--- src/rtl/mem_arbiter.sv ---
// Two-port memory arbiter: serializes single-word accesses from the CPU (port 0)
// and a DMA master (port 1) onto one memory port, round-robin on ties.
module mem_arbiter #(
   parameter int LAT = 1
) (
   input  logic        clock,
   input  logic        reset_L,
   input  logic        req0,
   input  logic        req1,
   input  logic        we0,
   input  logic        we1,
   input  logic [15:0] addr0,
   input  logic [15:0] addr1,
   input  logic [15:0] wdata0,
   input  logic [15:0] wdata1,
   output logic        gnt0,
   output logic        gnt1,
   output logic        done0,
   output logic        done1,
   output logic [15:0] rdata0,
   output logic [15:0] rdata1,
   output logic        mem_re,
   output logic        mem_we,
   output logic [15:0] mem_addr,
   output logic [15:0] mem_wdata,
   input  logic [15:0] mem_rdata
);

   typedef enum logic [1:0] {IDLE, ACCESS, RESP} state_t;

   localparam logic [3:0] CNT_READ = 4'(LAT - 1);

   state_t      state_reg, state_next;
   logic        owner_reg, owner_next;
   logic        last_reg, last_next;
   logic [3:0]  cnt_reg, cnt_next;
   logic        we_reg, we_next;
   logic [15:0] addr_reg, addr_next;
   logic [15:0] wdata_reg, wdata_next;
   logic [15:0] rdata0_reg, rdata0_next;
   logic [15:0] rdata1_reg, rdata1_next;
   logic        winner;

   always_ff @(posedge clock or negedge reset_L) begin
      if (!reset_L) begin
         state_reg  <= IDLE;
         owner_reg  <= 1'b0;
         last_reg   <= 1'b1;
         cnt_reg    <= 4'd0;
         we_reg     <= 1'b0;
         addr_reg   <= 16'h0000;
         wdata_reg  <= 16'h0000;
         rdata0_reg <= 16'h0000;
         rdata1_reg <= 16'h0000;
      end else begin
         state_reg  <= state_next;
         owner_reg  <= owner_next;
         last_reg   <= last_next;
         cnt_reg    <= cnt_next;
         we_reg     <= we_next;
         addr_reg   <= addr_next;
         wdata_reg  <= wdata_next;
         rdata0_reg <= rdata0_next;
         rdata1_reg <= rdata1_next;
      end
   end

   // A lone requester wins; on a tie the port that did not own the last grant wins.
   always_comb begin
      winner = 1'b0;
      if (req0 && req1) begin
         winner = ~last_reg;
      end else if (req1) begin
         winner = 1'b1;
      end
   end

   always_comb begin
      state_next  = state_reg;
      owner_next  = owner_reg;
      last_next   = last_reg;
      cnt_next    = cnt_reg;
      we_next     = we_reg;
      addr_next   = addr_reg;
      wdata_next  = wdata_reg;
      rdata0_next = rdata0_reg;
      rdata1_next = rdata1_reg;
      case (state_reg)
         IDLE: begin
            if (req0 || req1) begin
               state_next = ACCESS;
               owner_next = winner;
               last_next  = winner;
               we_next    = winner ? we1 : we0;
               addr_next  = winner ? addr1 : addr0;
               wdata_next = winner ? wdata1 : wdata0;
               cnt_next   = (winner ? we1 : we0) ? 4'd0 : CNT_READ;
            end
         end
         ACCESS: begin
            if (cnt_reg == 4'd0) begin
               state_next = RESP;
               if (!we_reg) begin
                  if (owner_reg) begin
                     rdata1_next = mem_rdata;
                  end else begin
                     rdata0_next = mem_rdata;
                  end
               end
            end else begin
               cnt_next = cnt_reg - 4'd1;
            end
         end
         RESP: begin
            state_next = IDLE;
         end
         default: begin
            state_next = IDLE;
         end
      endcase
   end

   // Every output is a decode of registered state only.
   assign gnt0      = (state_reg != IDLE) && !owner_reg;
   assign gnt1      = (state_reg != IDLE) && owner_reg;
   assign done0     = (state_reg == RESP) && !owner_reg;
   assign done1     = (state_reg == RESP) && owner_reg;
   assign mem_re    = (state_reg == ACCESS) && !we_reg;
   assign mem_we    = (state_reg == ACCESS) && we_reg;
   assign mem_addr  = addr_reg;
   assign mem_wdata = wdata_reg;
   assign rdata0    = rdata0_reg;
   assign rdata1    = rdata1_reg;

endmodule

--- config.mk ---
export PLATFORM = asap7
export DESIGN_NAME = mem_arbiter
export DESIGN_NICKNAME = d
export VERILOG_FILES = /design/src/rtl/mem_arbiter.sv
export SDC_FILE = /design/constraint.sdc
export NUM_CORES = 1
export LEC_CHECK = 0
export BUFFER_PORTS_ARGS = -buffer_cell BUFx2_ASAP7_75t_R
export CORE_ASPECT_RATIO = 1.2
export CORE_UTILIZATION = 25
export CORNER = TC
export CTS_CLUSTER_DIAMETER = 30
export DETAILED_ROUTE_END_ITERATION = 12
export GPL_TIMING_DRIVEN = 0
export MAX_ROUTING_LAYER = M5
export PLACE_DENSITY = 0.49
export SYNTH_ARGS = -nofsm -noshare
export SYNTH_HDL_FRONTEND = slang
export SYNTH_SLANG_ARGS = --single-unit
--- constraint.sdc ---
# times in ps, capacitances in fF
create_clock -name clock -period 300 [get_ports clock]
set_input_delay 30 -clock clock [delete_from_list [all_inputs] [get_ports clock]]
set_output_delay 30 -clock clock [all_outputs]
set_load 0.5 [all_outputs]
==> reports/results.tsv, run 1 <==
metric	value	unit
Rel. slew slack	77.5	%
first-pass GRT wire length	2160	um
Yosys top cell area share	52.0	%
largest net degree at the start of global routing	29	
Mapped Cells	367	
initial core utilization	25.6	%
GRT Residual Overflow	0	
count of final setup violators	0	
Setup TNS	0	ps
most frequent cells in the layout	BUFx2 (191), INVx1 (73), DFFASRHQNx1 (73), TIEHIx1 (73), AO21x1 (50)	
Final HPWL DP	1050	um
RSZ-0062 raised after global routing	no	
die height	18.0	um
n_diodes	0	
clock sinks	73	
max-slew violations	0	
Pleak	50.3	nW
Req. time, crit path	359	ps
maximum VDD drop	0.00355	V
fin crit share	90.8	%
crit end category	flop	
# Post-CTS Setup Buffers	0	
crit-path max FO	10	
actual slew at the worst max-slew pin	71.9	ps
Final Hold Fails	0	
syn avg cell area	0.145	um2
I/O Pins	156	
Layout Nets	714	
Post-CTS Resized	0	
commonest non-fill, non-tap cell in the layout	BUFx2	
top cells by area, synth	DFFASRHQNx1 (52%), OA22x2 (9.0%), AO21x1 (8.2%)	
gpl congestion	0.613	
drt first pass iters	4	
Synth Cell Area	53.2	um2
WS Path Type	reg2reg	
Netlist cell types	22	
Die Area	275	um2
FMAX	3670	MHz
WL/cell	1.88	um
Iter 0 DRT Violations	100	
DRT antenna net count	0	
Inst Count DP	712	
Tmin final	272	ps
via count	4216	
CTS Buf Count	9	
fin cells	749	
residual DRC count	0	
critical path arrival	331	ps
Die X	15.3	um
Clock Skew	3.84	ps
Max Cap Viol	0	
sequential fraction of the synthesis area	52.0	%
clock transition at the registers of the reported paths	22	ps
status	completed	
# rows	58	
synthesis warning total	1	
CTS tree	done	
Total GRT Usage	8.15	%
Startpoint Class	flop	
Core ar.	208	um2
vias in the first global route	4241	
final WL	1410	um
clock latency on the worst-skew pair	63	ps
#FFs+latches synth	73	
Layout Area Growth over Synthesis	41.1	%
root buf cell	BUFx4	
Via density	5.63	
Power Density	19800	mW/mm2
reg-to-reg setup timing slack	28	ps
cell taking the most area after synthesis	DFFASRHQNx1	
share of layout cells above drive strength 1	49.9	%
Clock H-tree levels	3	
post-route core utilization	36.1	%
CTS Buffer Depth	2	
CTS Hold Bufs	20	
worst min path class	in2reg	
Port Buffers	155	
cell usage after synthesis:
cell,instances
OA211x2,3
BUFx2,13
NAND2x1,1
NOR2x1,35
BUFx6f,5
OA22x2,33
AND5x2,2
AND4x2,1
AOI211x1,1
AND2x2,35
AO32x1,2
DFFASRHQNx1,73
AO21x1,50
AO21x2,20
INVx1,73
INVx2,1
TIEHIx1,1
OAI21x1,1
OR3x1,1
AND3x1,7
OA21x2,5
BUFx3,4
kinds of logic (layout without fill, tap and decap cells):
logic type      after synthesis  after routing  synth area share, %
flops                        73             73                 52.0
simple gates                 82             82                 14.3
buf+inv                      96            290                 9.92
compound gates              115            115                 23.7
other cells                   1             73               0.0822
report_power, final:
group / leakage [nW] / switching [mW] / internal, mW
clock network: 2.31 / 0.0991 / 0.109
registers: 12.7 / 0.0754 / 0.474
logic: 35.2 / 0.310 / 0.416
stage by stage:
step / cell area [um2] / total power [mW] / setup slack, ps / hold slack [ps]
2_1_floorplan: 56.4 / 1.05 / 56.8 / 3.33
3_3_place_gp: 71.0 / 1.28 / 27.0 / 56.9
3_5_place_dp: 71.7 / 1.29 / 27.6 / 51.8
4_1_cts: 75.0 / 1.50 / 24.9 / 1.21
5_1_grt: 75.1 / 1.55 / 15.6 / 0.101
6_report: 75.1 / 1.48 / 27.6 / 4.92
layout make-up:
| class | instances | area, um2 |
|---|---|---|
| Buffer | 22 | 2.03 |
| Clock buffer | 15 | 1.79 |
| Clock inverter | 1 | 0.0729 |
| Fill cell | 1094 | 133 |
| Inverter | 74 | 3.25 |
| Multi-Input combinational cell | 197 | 20.2 |
| Sequential cell | 73 | 27.7 |
| Tap cell | 116 | 3.38 |
| Tie cell | 73 | 3.19 |
| Timing Repair Buffer | 178 | 13.5 |
routing by layer:
layer / global-route usage [%] / up-vias / routed length, um
M6: - / 0 / 0
M2: 13.5 / 2270 / 556
M1: - / 1628 / -
M7: - / - / 0
M3: 11.9 / 245 / 644
M5: 2.86 / 0 / 72
M4: 2.55 / 73 / 132
path summary, 6_finish.rpt:
path                                from     endpoint  depth (start not counted)
min in group asynchronous        reset_L    rdata0[5]                          4
setup reg to reg            state_reg[0]  mem_addr[6]                          6
hold reg to reg               cnt_reg[3]   cnt_reg[3]                          1
max in group asynchronous        reset_L    rdata1[9]                          5
setup / recovery            state_reg[0]  mem_addr[6]                          6
hold / removal             mem_rdata[12]   rdata1[12]                          3
worst max-delay path, cell delays in order, from the launching register on:
cell,delay (ps)
DFFASRHQNx1,82
INVx2,32
OR3x1,35
BUFx3,25
BUFx2,35
AO21x1,30
OA22x2,27
Note: power is estimated with default switching activity, not from simulation.
==> run 2: changes to the inputs <==
- HOLD_SLACK_MARGIN: unset -> 10.0
- PLACE_DENSITY: 0.49 -> unset
- RECOVER_POWER: unset -> 25
==> run 2 against run 1 <==
Against the previous run: clock power decreased by 15%; fmax down 5.7%; critical path type unchanged; highest routed layer unchanged; register-to-register slack got worse by 16 ps.
==> reports/results.tsv, run 2 (same netlist as run 1, synthesis figures left out) <==
metric	value	unit	change
gpl congestion	0.611		-0.34%
Final Hold Fails	0		unchanged
Inst Count DP	712		unchanged
Layout Nets	795		+11%
count of final setup violators	0		unchanged
Power Density	19400	mW/mm2	-2.0%
Req. time, crit path	360	ps	about the same
most frequent cells in the layout	BUFx2 (273), INVx1 (73), DFFASRHQNx1 (73), TIEHIx1 (73), AO21x1 (50)		
WL/cell	1.71	um	-9.0%
clock latency on the worst-skew pair	64	ps	about the same
Max Cap Viol	0		unchanged
Setup TNS	0	ps	unchanged
clock sinks	73		unchanged
Via density	5.53		-1.8%
worst min path class	in2async		
RSZ-0062 raised after global routing	no		
crit end category	flop		
die height	18.0	um	unchanged
first-pass GRT wire length	2290	um	+6.2%
fin crit share	96.3	%	+5.5 points
commonest non-fill, non-tap cell in the layout	BUFx2		
WS Path Type	reg2reg		
Total GRT Usage	8.45	%	+0.30 points
final WL	1420	um	+0.85%
Rel. slew slack	54.1	%	-23 points
actual slew at the worst max-slew pin	147	ps	+74.9 ps
DR top layer	M5		
Pleak	54.4	nW	+8.3%
Iter 0 DRT Violations	127		+27%
Startpoint Class	flop		
CTS Buf Count	9		unchanged
share of layout cells above drive strength 1	55.6	%	+5.7 points
# fillers	1024		-6.4%
n_diodes	0		unchanged
maximum VDD drop	0.00356	V	+0.23%
status	completed		
max-slew violations	0		unchanged
Clock H-tree levels	3		unchanged
GRT Residual Overflow	0		unchanged
Die Area	275	um2	unchanged
Die X	15.3	um	unchanged
final instance area	80.1	um2	+6.7%
largest net degree at the start of global routing	31		+6.9%
fin cells	830		+11%
drt first pass iters	2		-2
Final HPWL DP	1060	um	+0.66%
# Post-CTS Setup Buffers	0		unchanged
clock transition at the registers of the reported paths	25	ps	+3 ps
I/O Pins	156		unchanged
via count	4590		+8.9%
Clock Skew	4.31	ps	+0.470 ps
CTS tree	done		
root buf cell	BUFx4		
Design Power	1.55	mW	+4.6%
Final Hold Slack	6.16	ps	+1.24 ps
Tmin final	289	ps	+16.5 ps
FMAX	3460	MHz	-5.7%
crit-path max FO	10		unchanged
Layout Area Growth over Synthesis	50.6	%	
CTS Buffer Depth	2		unchanged
Core ar.	208	um2	unchanged
Port Buffers	155		unchanged
# rows	58		unchanged
DRT antenna net count	0		unchanged
initial core utilization	25.6	%	unchanged
critical path arrival	349	ps	+17 ps
vias in the first global route	4822		+14%
residual DRC count	0		unchanged
DR WL M3	673	um	+4.5%
M4 wire length	130	um	-1.5%
Placement Cell Area	71.7	um2	unchanged
M2 Wirelength	535	um	-3.8%
[run 2: cell types whose count changed in the layout (fill, tap and decap cells not counted)]
cell / previous run / this run
BUFx2: 191 / 273
BUFx8: 3 / 0
BUFx16f: 2 / 0
INVx4: 0 / 2
INVx5: 0 / 2
BUFx10: 1 / 0
INVx3: 1 / 2
[run 2: critical path: stages, from the launching register on]
cell,delay [ps]
DFFASRHQNx1,82
INVx2,32
OR3x1,35
BUFx3,25
BUFx2,34
AO21x1,28
OA22x2,26
BUFx2,18
[run 2: cell type report]
type,instances,area (um2),share of cell area (%)
flip-flops and latches,73,27.7,34.5
repair buffers,259,18.9,23.6
plain buffers,22,2.03,2.53
clock buffers,10,0.991,1.24
inverters,74,3.25,4.06
multi-input cells,197,20.2,25.2
tie cells,73,3.19,3.98
well taps,116,3.38,4.22
clock inverters,6,0.525,0.655
[run 2: timing repair]
action | 4_1_cts | 5_1_grt
endpoints found under the setup margin | 0 | 0
resized for setup | 0 | 0
hold endpoints to repair | 84 | 0
hold buffers | 102 | 0
[run 2: path summary, 6_finish.rpt]
path | start | endpoint | slack [ps] | depth (start not counted)
min reg2reg | cnt_reg[3] | cnt_reg[3] | 62 | 1
max in group asynchronous | reset_L | cnt_reg[1] | 198 | 5
min in group clock | mem_rdata[5] | rdata0[5] | 19 | 4
min | reset_L | last_reg | 6 | 4
max reg2reg | state_reg[0] | mem_wdata[13] | 11 | 7
max | state_reg[0] | mem_wdata[13] | 11 | 7
[run 2: routing by layer]
metal	vias up	global-route usage [%]
M5	0	2.55
M6	0	-
M7	-	-
M4	98	2.49
M2	2431	13.7
M1	1790	-
M3	271	13.0
[run 2: where the power goes]
group	internal (mW)	leakage (nW)	total [mW]	switching, mW
registers	0.474	12.7	0.551	0.0772
clock network	0.0672	1.76	0.176	0.109
logic	0.491	40.0	0.825	0.334
[run 2: per-stage QoR]
stage | setup slack (ps) | util, %
2_1_floorplan | 56.8 | -
3_3_place_gp | 37.7 | 34.2
3_5_place_dp | 34.4 | 34.5
4_1_cts | 12.1 | 38.8
5_1_grt | 1.14 | 38.5
6_report | 11.1 | 38.5
==> run 3: changes to the inputs <==
- clock period: 300 -> 250 ps (I/O delays scaled with it)
==> run 3 against run 2 <==
Against the previous run: clock-buffer cell count unchanged; clock power increased by 21%; final cell count increased by 1.9%; highest routed layer unchanged.
==> reports/results.tsv, run 3 (same netlist as run 1, synthesis figures left out) <==
metric	value	unit	change
status	completed		
Tmin final	248	ps	-41.1 ps
Via density	5.52		about the same
M4 wire length	132	um	+1.5%
Power Density	22200	mW/mm2	+15%
first-pass GRT wire length	2320	um	+1.1%
WS Path Type	reg2reg		
WL/cell	1.72	um	+0.74%
DR WL M3	702	um	+4.3%
clock sinks	73		unchanged
Clock H-tree levels	3		unchanged
Core ar.	208	um2	unchanged
FMAX	4040	MHz	+17%
n_diodes	0		unchanged
Final Hold Fails	0		unchanged
GRT Residual Overflow	0		unchanged
RSZ-0062 raised after global routing	yes		
clock latency on the worst-skew pair	64	ps	about the same
Iter 0 DRT Violations	123		-3.1%
Total GRT Usage	8.54	%	+0.096 points
fin crit share	99.1	%	+2.8 points
count of final setup violators	0		unchanged
Die X	15.3	um	unchanged
drt first pass iters	3		+1
largest net degree at the start of global routing	31		unchanged
I/O Pins	156		unchanged
CTS tree	done		
via count	4674		+1.8%
CTS Buffer Depth	2		unchanged
Reg2Reg Depth	6		-1
clock transition at the registers of the reported paths	25	ps	about the same
gpl congestion	0.611		unchanged
share of layout cells above drive strength 1	56.7	%	+1.1 points
DRT antenna net count	0		unchanged
Rel. slew slack	53.4	%	-0.73 points
Layout Nets	811		+2.0%
M2 Wirelength	530	um	-0.93%
crit end category	flop		
pre-CTS WS	-15.6	ps	-50.0 ps
actual slew at the worst max-slew pin	149	ps	+2.32 ps
Clock Skew	4.05	ps	-0.259 ps
most frequent cells in the layout	BUFx2 (273), DFFASRHQNx1 (73), TIEHIx1 (73)		
worst min path class	in2reg		
maximum VDD drop	0.00404	V	+13%
final WL	1460	um	+2.7%
# rows	58		unchanged
max-slew violations	0		unchanged
setup slack after layout	2.20	ps	-8.89 ps
CTS Buf Count	9		unchanged
Design Power	1.82	mW	+17%
crit-path max FO	10		unchanged
initial core utilization	25.6	%	unchanged
Layout Area Growth over Synthesis	53.7	%	
root buf cell	BUFx4		
residual DRC count	0		unchanged
hold-critical path depth	4		
Port Buffers	155		unchanged
Max Cap Viol	0		unchanged
Die Area	275	um2	unchanged
die height	18.0	um	unchanged
Final HPWL DP	1060	um	unchanged
commonest non-fill, non-tap cell in the layout	BUFx2		
Startpoint Class	flop		
Pleak	57.4	nW	+5.4%
vias in the first global route	4885		+1.3%
Req. time, crit path	309	ps	-51 ps
critical path arrival	307	ps	-42 ps
## run 3: worst paths after layout
path                                    start            end  slack (ps)
min in group asynchronous             reset_L     rdata0[12]          36
worst max-delay path             state_reg[1]     cnt_reg[1]           2
max in group asynchronous             reset_L       last_reg         159
worst min register to register  mem_wdata[10]  mem_wdata[10]          71
worst max register to register   state_reg[1]     cnt_reg[1]           2
worst min-delay path             mem_rdata[4]      rdata0[4]          15
## run 3: timing repair
item / in CTS / in global routing
gates cloned: 0 / 2
gates resized for setup: 0 / 14
setup buffers: 5 / 6
setup endpoints to repair: 66 / 52
pin swaps: 0 / 4
hold buffers: 102 / 3
endpoints found under the hold margin: 84 / 4
## run 3: metal layers
metal / part of all wire [%] / track usage [%]
M2: 36 / 13.7
M3: 48 / 13.2
M4: 9.1 / 2.44
M5: 6.3 / 2.88
M6: 0 / -
M7: 0 / -
## run 3: power by group
group	internal [mW]	total (mW)	switching, mW	leakage [nW]
combinational	0.552	0.951	0.399	42.9
sequential	0.568	0.651	0.0831	12.7
clock	0.0807	0.213	0.132	1.76
## run 3: critical path, cell delays in order (launching register included)
cell and delay (ps):
DFFASRHQNx1 72, BUFx6f 30, OA211x2 40, BUFx6f 22
OA211x2 32, OA21x2 24, AO21x1 21
## run 3: through the flow
step	area (um2)	cells	hold slack [ps]	TNS [ps]	util, %
after CTS	81.1	835	11.1	0	39.0
after floorplan	56.4	439	-1.67	0	-
final	81.8	846	14.5	0	39.3
after global placement	71.0	710	51.8	-579	34.2
after detailed placement	71.7	712	45.8	-755	34.5
after global routing	81.8	846	10.2	-4.99	39.3
## run 3: layout make-up
type | instances | area, um2
inverters | 74 | 3.28
well taps | 116 | 3.38
multi-input cells | 197 | 20.2
flip-flops and latches | 73 | 27.7
clock buffers | 10 | 0.991
clock inverters | 6 | 0.525
tie cells | 73 | 3.19
plain buffers | 22 | 2.22
fillers | 1031 | 126
repair buffers | 275 | 20.3
